==> src/rtl/dp_ram_bytewr.sv <==
// Simple dual-port RAM: port A writes with per-byte enables, port B reads with write-first
// collision forwarding and 1- or 2-cycle latency. Define DP_RAM_CLEAR_EN for the post-reset zero-fill.

module dp_ram_bytewr_lane #(
  parameter int DEPTH = 16,
  parameter int AW    = 4,
  parameter int BW    = 8
) (
  input  logic          clk,
  input  logic          we,
  input  logic [AW-1:0] waddr,
  input  logic [BW-1:0] wdata,
  input  logic [AW-1:0] raddr,
  input  logic          fwd,
  output logic [BW-1:0] rdata
);
  logic [BW-1:0] mem_q [DEPTH];

  // Storage is deliberately not reset; the clear sequencer owns zeroing.
  always_ff @(posedge clk) begin
    if (we) mem_q[waddr] <= wdata;
  end

  assign rdata = fwd ? wdata : mem_q[raddr];
endmodule

module dp_ram_bytewr #(
  parameter int RAM_DEPTH  = 16,
  parameter int ADDR_WIDTH = $clog2(RAM_DEPTH),
  parameter int DATA_WIDTH = 64,
  parameter int BYTE_WIDTH = 8,
  parameter int OUT_REG    = 0
) (
  input  logic                             clk,
  input  logic                             rst_n,
  input  logic                             ena,
  input  logic [DATA_WIDTH/BYTE_WIDTH-1:0] wea,
  input  logic [ADDR_WIDTH-1:0]            addra,
  input  logic [DATA_WIDTH-1:0]            dia,
  input  logic                             enb,
  input  logic [ADDR_WIDTH-1:0]            addrb,
  output logic [DATA_WIDTH-1:0]            dob,
  output logic                             dob_valid,
  output logic                             init_busy
);
  localparam int NUM_BYTES = DATA_WIDTH / BYTE_WIDTH;
  localparam int STAGES    = (OUT_REG != 0) ? 2 : 1;
  // One spare bit so a power-of-two depth still fits the bound.
  localparam logic [ADDR_WIDTH:0] DEPTH_W = (ADDR_WIDTH+1)'(RAM_DEPTH);

  logic                  clr_act;
  logic [ADDR_WIDTH-1:0] clr_addr;

`ifdef DP_RAM_CLEAR_EN
  typedef enum logic {S_CLEAR, S_READY} state_e;
  localparam logic [ADDR_WIDTH-1:0] LAST = ADDR_WIDTH'(RAM_DEPTH - 1);

  state_e                state_q, state_d;
  logic [ADDR_WIDTH-1:0] cnt_q, cnt_d;

  always_ff @(posedge clk or negedge rst_n) begin
    if (!rst_n) begin
      state_q <= S_CLEAR;
      cnt_q   <= '0;
    end else begin
      state_q <= state_d;
      cnt_q   <= cnt_d;
    end
  end

  always_comb begin
    state_d = state_q;
    cnt_d   = cnt_q;
    if (state_q == S_CLEAR) begin
      if (cnt_q == LAST) state_d = S_READY;
      else               cnt_d   = cnt_q + 1'b1;
    end
  end

  assign clr_act  = (state_q == S_CLEAR);
  assign clr_addr = cnt_q;
`else
  assign clr_act  = 1'b0;
  assign clr_addr = '0;
`endif

  assign init_busy = clr_act;

  logic wr_ok, rd_fire, rd_in, collide;
  assign wr_ok   = ena & ~clr_act & ({1'b0, addra} < DEPTH_W);
  assign rd_fire = enb & ~clr_act;
  assign rd_in   = ({1'b0, addrb} < DEPTH_W);
  assign collide = wr_ok & rd_in & (addra == addrb);

  logic [NUM_BYTES-1:0]                 lane_we, lane_fwd;
  logic [ADDR_WIDTH-1:0]                lane_waddr;
  logic [NUM_BYTES-1:0][BYTE_WIDTH-1:0] dia_b, lane_wdata, lane_rdata;

  assign dia_b = dia;

  always_comb begin
    lane_we    = '0;
    lane_fwd   = '0;
    lane_wdata = '0;
    lane_waddr = clr_act ? clr_addr : addra;
    for (int i = 0; i < NUM_BYTES; i++) begin
      lane_we[i]    = clr_act | (wr_ok & wea[i]);
      lane_fwd[i]   = collide & wea[i];
      lane_wdata[i] = clr_act ? '0 : dia_b[i];
    end
  end

  for (genvar i = 0; i < NUM_BYTES; i++) begin : g_lane
    dp_ram_bytewr_lane #(
      .DEPTH (RAM_DEPTH),
      .AW    (ADDR_WIDTH),
      .BW    (BYTE_WIDTH)
    ) u_lane (
      .clk   (clk),
      .we    (lane_we[i]),
      .waddr (lane_waddr),
      .wdata (lane_wdata[i]),
      .raddr (addrb),
      .fwd   (lane_fwd[i]),
      .rdata (lane_rdata[i])
    );
  end

  logic [DATA_WIDTH-1:0] rd_word, last_src;
  assign rd_word = rd_in ? lane_rdata : '0;

  if (OUT_REG != 0) begin : g_oreg
    logic [DATA_WIDTH-1:0] s1_q, s1_d;
    always_comb begin
      s1_d = s1_q;
      if (rd_fire) s1_d = rd_word;
    end
    always_ff @(posedge clk or negedge rst_n) begin
      if (!rst_n) s1_q <= '0;
      else        s1_q <= s1_d;
    end
    assign last_src = s1_q;
  end else begin : g_noreg
    assign last_src = rd_word;
  end

  logic [STAGES:1]       vld_pipe_q, vld_pipe_d;
  logic [DATA_WIDTH-1:0] dob_q, dob_d;

  always_comb begin
    vld_pipe_d    = vld_pipe_q;
    vld_pipe_d[1] = rd_fire;
    for (int k = 2; k <= STAGES; k++) vld_pipe_d[k] = vld_pipe_q[k-1];
    dob_d = vld_pipe_d[STAGES] ? last_src : dob_q;
  end

  always_ff @(posedge clk or negedge rst_n) begin
    if (!rst_n) begin
      vld_pipe_q <= '0;
      dob_q      <= '0;
    end else begin
      vld_pipe_q <= vld_pipe_d;
      dob_q      <= dob_d;
    end
  end

  assign dob       = dob_q;
  assign dob_valid = vld_pipe_q[STAGES];
endmodule

==> config.mk <==
export PLATFORM = ihp-sg13g2
export DESIGN_NAME = dp_ram_bytewr
export DESIGN_NICKNAME = d
export VERILOG_FILES = /design/src/rtl/dp_ram_bytewr.sv
export SDC_FILE = /design/constraint.sdc
export NUM_CORES = 1
export LEC_CHECK = 0
export BUFFER_PORTS_ARGS = -buffer_cell sg13g2_buf_4
export CORE_MARGIN = 20
export CORE_UTILIZATION = 35
export CTS_CLUSTER_DIAMETER = 60
export DETAILED_ROUTE_END_ITERATION = 6
export GPL_TIMING_DRIVEN = 0
export PLACE_DENSITY = 0.62
export SKIP_LAST_GASP = 1
export SYNTH_ARGS = -nofsm -noshare
export SYNTH_HDL_FRONTEND = slang
export SYNTH_SLANG_ARGS = --single-unit
==> constraint.sdc <==
create_clock -name clk -period 1.4 [get_ports clk]
set_input_delay 0.21 -clock clk [delete_from_list [all_inputs] [get_ports clk]]
set_output_delay 0.21 -clock clk [all_outputs]
set_load 0.01 [all_outputs]
==> metrics.txt, run 1 <==
# TYPE chip_impl_metric gauge
chip_impl_metric{name="drv_fanout",unit=""} 1
chip_impl_metric{name="metal3_usage",unit=""} 0.167
chip_impl_metric{name="route.antenna.remaining_nets",unit=""} 0
chip_impl_metric{name="finalSetupViolCount",unit=""} 9
chip_impl_info{name="failing_checks",value="max-fanout violations, negative setup slack"} 1
chip_impl_metric{name="synth_top_area_share",unit=""} 0.569
chip_impl_metric{name="synth_instances",unit=""} 3377
chip_impl_info{name="post_synth_main_area_contributors",value="dfrbpq_1 57%, mux2_1 20%, mux4_1 10%, buf_4 2.1%, buf_8 2.0%"} 1
chip_impl_info{name="setup_repair_after_global_routing_missed_its_margin",value="false"} 1
chip_impl_info{name="layer_with_the_highest_usage_after_global_routing",value="Metal2"} 1
chip_impl_metric{name="worst_ir_drop_vdd",unit="mV"} 13.2
chip_impl_metric{name="finalCriticalPeriod",unit="ns"} 1.46
chip_impl_metric{name="worst-endpoint-required",unit="ns"} 1.70
chip_impl_metric{name="number_of_sinks_on_the_clock_net",unit=""} 1089
chip_impl_metric{name="comb_power_share",unit=""} 0.094
chip_impl_metric{name="worst_setup_hold_path_clk_slew",unit="ns"} 0.02
chip_impl_metric{name="synth.cell_area",unit="mm2"} 0.0937
chip_impl_metric{name="seq_area_frac_synth",unit=""} 0.569
chip_impl_metric{name="routed_wl",unit="mm"} 236
chip_impl_metric{name="firstDrtPassIters",unit=""} 4
chip_impl_metric{name="dr.first_iter.drc_count",unit=""} 1721
chip_impl_metric{name="grt.total_usage",unit=""} 0.0961
chip_impl_metric{name="drv_slew",unit=""} 0
chip_impl_info{name="final_common_cell",value="dfrbpq_1"} 1
chip_impl_info{name="outcome",value="finished, violations left"} 1
chip_impl_info{name="crit_path_cell_trace",value="buf_8 > buf_8 > buf_8 > buf_1 > mux4_1 > a22oi_1 > a221oi_1 > nand3b_1"} 1
chip_impl_info{name="tritoncts",value="done"} 1
chip_impl_metric{name="io_pins",unit=""} 150
chip_impl_metric{name="finalWeightedCongestion",unit=""} 0.480
chip_impl_metric{name="synthesis.yosys.warnings",unit=""} 1
chip_impl_metric{name="final_min_period_over_clock_period",unit=""} 1.04
chip_impl_metric{name="antenna_found_initial",unit=""} 6
chip_impl_metric{name="grt_pass1_vias",unit=""} 33800
chip_impl_metric{name="final_core_util",unit=""} 0.432
chip_impl_metric{name="vias_per_cell",unit=""} 6.39
chip_impl_metric{name="detailed_place_hpwl",unit="mm"} 176
chip_impl_metric{name="timing.slew.headroom",unit=""} 0.780
chip_impl_metric{name="postSynthAreaPerCell",unit="um2"} 27.7
chip_impl_metric{name="multi_input_area",unit="mm2"} 0.0343
chip_impl_metric{name="hold_viol",unit=""} 0
chip_impl_metric{name="worst_clock_skew",unit="ns"} 0.00674
chip_impl_metric{name="timing_worst_slew_pin_value",unit="ns"} 0.551
chip_impl_metric{name="setup_ws",unit="ns"} -0.0595
chip_impl_metric{name="pre_cts_ws",unit="ns"} -1.14
chip_impl_metric{name="max_cap_viol_count",unit=""} 0
chip_impl_metric{name="clock_latency",unit="ns"} 0.43
chip_impl_info{name="path_common_cell",value="buf_8"} 1
chip_impl_metric{name="overflow",unit=""} 0
chip_impl_metric{name="port-buffer-count",unit=""} 75
chip_impl_metric{name="maximum_single_stage_delay_on_the_critical_path",unit="ns"} 0.43
chip_impl_metric{name="static-leakage-power",unit="nW"} 10400
chip_impl_metric{name="clock_share_of_power",unit=""} 0.354
chip_impl_metric{name="grt_start_max_net_pins",unit=""} 17
chip_impl_metric{name="fraction_of_layout_cells_with_a_size_suffix_above_1",unit=""} 0.146
chip_impl_metric{name="final-seq-area",unit="mm2"} 0.0533
chip_impl_info{name="cp_slowest_cell",value="buf_1"} 1
chip_impl_metric{name="routed-via-count",unit=""} 31800
chip_impl_metric{name="std_cell_rows",unit=""} 136
chip_impl_metric{name="p_switching",unit="W"} 0.0163
chip_impl_metric{name="cp_data_arrival_time",unit="ns"} 1.76
chip_impl_metric{name="internal_power",unit="W"} 0.0783
chip_impl_metric{name="numCtsBuffers",unit=""} 199
chip_impl_metric{name="netSwitchingFraction",unit=""} 0.172
chip_impl_metric{name="groute.layer.metal2.usage",unit=""} 0.219
chip_impl_metric{name="effective_utilization_at_floorplan",unit=""} 0.353
chip_impl_metric{name="layout.nets",unit=""} 5009
chip_impl_metric{name="yosys_register_bits",unit=""} 1089
chip_impl_metric{name="global_route_wire_length_before_repair",unit="mm"} 323
chip_impl_metric{name="syn_to_final_growth",unit="%"} 22.4
chip_impl_metric{name="tapcell.inserted",unit=""} 0
chip_impl_metric{name="cts_post_setup_buffers_inserted",unit=""} 0
chip_impl_metric{name="wl_per_cell",unit="um"} 47.3
chip_impl_metric{name="cts_htree_levels",unit=""} 5
chip_impl_info{name="critPathCaptureType",value="flop"} 1
chip_impl_metric{name="power_density",unit="mW/mm2"} 825
chip_impl_metric{name="clock.fmax",unit="MHz"} 685
chip_impl_info{name="criticalPathCategory",value="input port to flop"} 1
chip_impl_metric{name="pwr-share-seq",unit=""} 0.552
chip_impl_metric{name="fin_hold_ws",unit="ns"} 0.109
chip_impl_metric{name="die_h",unit="um"} 557
chip_impl_metric{name="crit_path_max_fanout",unit=""} 8
chip_impl_metric{name="ant_diodes",unit=""} 0
chip_impl_metric{name="floorplan.die_area",unit="mm2"} 0.311
chip_impl_metric{name="drc",unit=""} 0
chip_impl_metric{name="fillCellCount",unit=""} 14800
chip_impl_metric{name="groute.layer.metal4.usage",unit=""} 0.00326
chip_impl_info{name="clock-root-buffer",value="buf_16"} 1
chip_impl_info{name="synth_largest_area_cell",value="dfrbpq_1"} 1
chip_impl_metric{name="post_synth_num_cell_types",unit=""} 24
chip_impl_metric{name="cts-root-to-sink-buffers",unit=""} 4
chip_impl_metric{name="core_region_area",unit="mm2"} 0.266
chip_impl_info{name="final_cell_mix",value="1089 x dfrbpq_1, 1024 x mux2_1, 1024 x tiehi"} 1
chip_impl_metric{name="floorplan.die.width",unit="um"} 557
chip_impl_info{name="cp-start-kind",value="input port"} 1
chip_impl_info{name="class_of_the_tightest_hold_or_removal_check",value="input port to flop"} 1
-- power by group through the flow --
| stage | combinational [W] | sequential, W | clock, W |
|---|---|---|---|
| global route | 0.00960 | 0.0526 | 0.0348 |
| CTS | 0.00889 | 0.0522 | 0.0336 |
| detailed placement | 0.00872 | 0.0525 | 0 |
| floorplan | 0.00631 | 0.0517 | 0 |
| finish | 0.00889 | 0.0522 | 0.0335 |
| global placement | 0.00833 | 0.0524 | 0 |
-- metrics by stage --
step	setup TNS (ns)	instance area, um2	std cells	power (W)
after floorplan	0	101000	4400	0.0580
after global placement	-16.20	102000	4475	0.0607
after detailed placement	-261.81	104000	4686	0.0612
after CTS	-0.0306	115000	4978	0.0947
after global routing	0	115000	4979	0.0970
final	-0.283	115000	4979	0.0946
-- sequential cells by signal, summed over array words and instances (netlist names) --
signal and count:
dob 64, dob_valid 1, g_lane.u_lane.mem_q 1024
-- cell type report --
cell class / instances / share of cell area
timing repair buffer: 324 / 0.0297
sequential: 1089 / 0.465
buffer: 442 / 0.0530
multi-input combinational: 1843 / 0.299
inverter: 1 / 0.0000474
clock inverter: 30 / 0.00177
clock buffer: 225 / 0.0869
tie: 1025 / 0.0648
-- worst paths after layout --
check	depth (start not counted)	slack [ns]	startpoint	end
worst max-delay path	8	-0.06	addrb[2]	dob[55]
worst min-delay path	2	0.11	dia[8]	g_lane[1].u_lane.mem_q[15][0]
worst max register to register	4	0.27	g_lane[5].u_lane.mem_q[11][5]	dob[45]
worst min register to register	1	0.31	g_lane[5].u_lane.mem_q[8][1]	g_lane[5].u_lane.mem_q[8][1]
max in group asynchronous	5	0.02	rst_n	dob[52]
min in group asynchronous	2	0.45	rst_n	dob[7]
-- cells in the mapped netlist --
master,instances
a221oi_1,64
a22oi_1,128
and2_1,15
buf_1,149
buf_16,11
buf_2,63
buf_4,138
buf_8,81
dfrbpq_1,1089
inv_1,1
mux2_1,1024
mux4_1,256
nand2_1,116
nand3_1,6
nand3b_1,64
nand4_1,65
nor2_1,30
nor2_2,62
nor2b_1,3
nor2b_2,5
nor4_2,1
tiehi,1
tielo,1
xor2_1,4
-- routing by layer --
| metal | routed length, um | up-vias | part of all wire |
|---|---|---|---|
| Metal5 | 72 | - | 0.00031 |
| Metal4 | 6680 | 18 | 0.028 |
| Metal3 | 112000 | 628 | 0.48 |
| Metal2 | 117000 | 15300 | 0.50 |
| Metal1 | - | 15800 | - |
-- cell families (layout without fill, tap and decap cells) --
family	after synthesis	in the layout	synth area share
XOR/XNOR	4	4	0.000620
multiplexers	1280	1280	0.302
buffers and inverters	443	1022	0.0648
flip-flops	1089	1089	0.569
AND/OR/NAND/NOR	367	367	0.0380
AO/OA/AOI/OAI	192	192	0.0247
other	2	1025	0.000155
-- repair_timing --
item	4_1_cts	5_1_grt
hold buffers	37	1
hold endpoints to repair	185	1
resized for setup	43	23
pin swaps	2	3
setup endpoints to repair	61	40
-- worst max-delay path: cells and delay by family --
kind	cells	cell delay, ns
AO/OA/AOI/OAI	2	0.37
buffers and inverters	4	0.71
multiplexers	1	0.35
AND/OR/NAND/NOR	1	0.12
Power figures use the tool's default switching activity.
==> inputs of run 2 (changes only) <==
--- a/config.mk
+++ b/config.mk
@@ -5,13 +5,14 @@
 export SDC_FILE = /design/constraint.sdc
 export NUM_CORES = 1
 export LEC_CHECK = 0
-export BUFFER_PORTS_ARGS = -buffer_cell sg13g2_buf_4
 export CORE_MARGIN = 20
 export CORE_UTILIZATION = 35
-export CTS_CLUSTER_DIAMETER = 60
+export CTS_CLUSTER_DIAMETER = 80
 export DETAILED_ROUTE_END_ITERATION = 6
+export DONT_BUFFER_PORTS = 1
 export GPL_TIMING_DRIVEN = 0
 export PLACE_DENSITY = 0.62
+export REMOVE_ABC_BUFFERS = 1
 export SKIP_LAST_GASP = 1
 export SYNTH_ARGS = -nofsm -noshare
 export SYNTH_HDL_FRONTEND = slang
==> metrics.txt, run 2 (synthesized netlist as in run 1, its figures left out) <==
# TYPE chip_impl_metric gauge
chip_impl_info{name="outcome",value="finished, violations left"} 1
chip_impl_info{name="failing_checks",value="negative hold slack, max-fanout violations, negative setup slack"} 1
chip_impl_info{name="final_common_cell",value="dfrbpq_1"} 1
chip_impl_metric{name="cts-root-to-sink-buffers",unit=""} 4
chip_impl_metric{name="drc",unit=""} 0
chip_impl_metric{name="floorplan.die_area",unit="mm2"} 0.311
chip_impl_metric{name="io_pins",unit=""} 150
chip_impl_metric{name="worst_clock_skew",unit="ns"} 0.0262
chip_impl_metric{name="fin_hold_ws",unit="ns"} -0.0641
chip_impl_metric{name="die_h",unit="um"} 557
chip_impl_metric{name="port-buffer-count",unit=""} 0
chip_impl_metric{name="overflow",unit=""} 0
chip_impl_metric{name="clock_latency",unit="ns"} 0.43
chip_impl_metric{name="firstDrtPassIters",unit=""} 5
chip_impl_metric{name="floorplan.die.width",unit="um"} 557
chip_impl_metric{name="detailroute.wirelength.metal4",unit="mm"} 3.85
chip_impl_metric{name="numCtsBuffers",unit=""} 188
chip_impl_info{name="criticalPathCategory",value="input port to flop"} 1
chip_impl_metric{name="timing.slew.headroom",unit=""} 0.704
chip_impl_metric{name="finalWeightedCongestion",unit=""} 0.469
chip_impl_metric{name="grt_pass1_vias",unit=""} 31500
chip_impl_metric{name="cts_htree_levels",unit=""} 5
chip_impl_metric{name="finalSetupViolCount",unit=""} 103
chip_impl_metric{name="final_min_period_over_clock_period",unit=""} 1.20
chip_impl_metric{name="dr.first_iter.drc_count",unit=""} 1495
chip_impl_metric{name="number_of_sinks_on_the_clock_net",unit=""} 1089
chip_impl_metric{name="effective_utilization_at_floorplan",unit=""} 0.353
chip_impl_metric{name="routed_wl",unit="mm"} 205
chip_impl_metric{name="max_reg_flops",unit=""} 1024
chip_impl_metric{name="fraction_of_layout_cells_with_a_size_suffix_above_1",unit=""} 0.0957
chip_impl_metric{name="core_region_area",unit="mm2"} 0.266
chip_impl_metric{name="worst_setup_hold_path_clk_slew",unit="ns"} 0.02
chip_impl_metric{name="layout.nets",unit=""} 4660
chip_impl_metric{name="power_density",unit="mW/mm2"} 829
chip_impl_info{name="cp-start-kind",value="input port"} 1
chip_impl_metric{name="grt.total_usage",unit=""} 0.0800
chip_impl_metric{name="global_route_wire_length_before_repair",unit="mm"} 278
chip_impl_info{name="final_cell_mix",value="1089 x dfrbpq_1, 1024 x mux2_1, 1024 x tiehi"} 1
chip_impl_metric{name="max_cap_viol_count",unit=""} 0
chip_impl_metric{name="detailed_place_hpwl",unit="mm"} 124
chip_impl_metric{name="ant_diodes",unit=""} 0
chip_impl_metric{name="power_after_layout",unit="W"} 0.0911
chip_impl_metric{name="worst_ir_drop_vdd",unit="mV"} 13.4
chip_impl_metric{name="timing.reg2reg.worst_path_depth",unit=""} 4
chip_impl_metric{name="crit_path_max_fanout",unit=""} 16
chip_impl_info{name="setup_repair_after_global_routing_missed_its_margin",value="true"} 1
chip_impl_metric{name="grt_start_max_net_pins",unit=""} 206
chip_impl_metric{name="vias_per_cell",unit=""} 6.50
chip_impl_metric{name="antenna_found_initial",unit=""} 5
chip_impl_metric{name="finalCriticalPeriod",unit="ns"} 1.68
chip_impl_metric{name="wl_per_cell",unit="um"} 44.5
chip_impl_info{name="clock-root-buffer",value="buf_16"} 1
chip_impl_metric{name="wirelength_metal2",unit="mm"} 106
chip_impl_metric{name="wl_metal3",unit="mm"} 94.9
chip_impl_metric{name="tapcell.inserted",unit=""} 0
chip_impl_metric{name="fillCellCount",unit=""} 14900
chip_impl_metric{name="final_design_area_no_fill",unit="mm2"} 0.110
chip_impl_info{name="tritoncts",value="done"} 1
chip_impl_metric{name="clock.fmax",unit="MHz"} 596
chip_impl_metric{name="syn_to_final_growth",unit="%"} 17.3
chip_impl_metric{name="drv_slew",unit=""} 0
chip_impl_metric{name="timing_worst_slew_pin_value",unit="ns"} 0.741
chip_impl_info{name="critPathCaptureType",value="flop"} 1
chip_impl_metric{name="drv_fanout",unit=""} 2
chip_impl_info{name="max_flop_register",value="g_lane.u_lane.mem_q"} 1
chip_impl_metric{name="cp_data_arrival_time",unit="ns"} 1.97
chip_impl_info{name="class_of_the_tightest_hold_or_removal_check",value="input port to async pin"} 1
chip_impl_metric{name="worst-endpoint-required",unit="ns"} 1.69
chip_impl_metric{name="fin_setup_tns",unit="ns"} -9.19
chip_impl_metric{name="hold_viol",unit=""} 23
chip_impl_metric{name="std_cell_rows",unit=""} 136
chip_impl_metric{name="dpl_cell_area",unit="mm2"} 0.0960
chip_impl_metric{name="setup_ws",unit="ns"} -0.278
chip_impl_metric{name="routed-via-count",unit=""} 29900
chip_impl_metric{name="static-leakage-power",unit="nW"} 10600
chip_impl_metric{name="route.antenna.remaining_nets",unit=""} 0
## run 2: cell count changes in the layout (fill, tap and decap cells not counted), sizes merged
| cell | previous run | this run |
|---|---|---|
| dlygate4sd3 | 38 | 75 |
| buf | 953 | 554 |
| inv | 31 | 11 |
## run 2: where the power goes
part / switching [W] / internal, W
combinational: 0.00281 / 0.00496
sequential: 0.00222 / 0.0501
clock: 0.0102 / 0.0209
total: 0.0152 / 0.0759
## run 2: timing repair
action / 4_1_cts / 5_1_grt
hold buffers: 73 / 2
cloned: 2 / 0
pin swaps: 48 / 48
setup buffers: 42 / 15
resized for setup: 180 / 68
endpoints found under the setup margin: 958 / 342
endpoints found under the hold margin: 1116 / 12
## run 2: worst max-delay path: stages
cell and delay (ns):
buf_16 0.07, buf_1 0.43, buf_1 0.48, mux4_1 0.34
a22oi_1 0.16, a221oi_1 0.13, nand3b_1 0.12
## run 2: final timing paths
kind                                           endpoint                         start  slack, ns
max                                             dob[61]                      addrb[2]      -0.28
min                                             dob[32]                         rst_n      -0.06
max reg2reg                                     dob[54]  g_lane[6].u_lane.mem_q[2][6]       0.33
min reg2reg                g_lane[7].u_lane.mem_q[6][5]  g_lane[7].u_lane.mem_q[6][5]       0.31
max in group asynchronous                       dob[52]                         rst_n       0.20
min in group clk                                dob[40]                           enb       0.01
## run 2: area by class of cell
type | count | area, um2 | area share
clock buffers | 201 | 9120 | 0.0829
clock inverters | 10 | 59.9 | 0.000545
inverters | 1 | 5.44 | 0.0000495
multi-input cells | 1843 | 34500 | 0.314
flip-flops and latches | 1089 | 53300 | 0.485
tie cells | 1025 | 7440 | 0.0677
repair buffers | 428 | 5470 | 0.0497
## run 2: through the flow
step | util | instances | setup WS [ns]
2_1_floorplan | - | 3958 | -2.08
3_3_place_gp | 0.358 | 3958 | -7.48
3_5_place_dp | 0.361 | 4081 | -2.36
4_1_cts | 0.406 | 4405 | -0.208
5_1_grt | 0.414 | 4597 | -0.504
6_report | 0.414 | 4597 | -0.278
## run 2: layer usage
metal / GRT usage / vias up / share of wire
Metal1: - / 15100 / -
Metal2: 0.188 / 14300 / 0.52
Metal3: 0.136 / 445 / 0.46
Metal4: 0.00124 / 28 / 0.019
Metal5: 0 / - / 0.0012
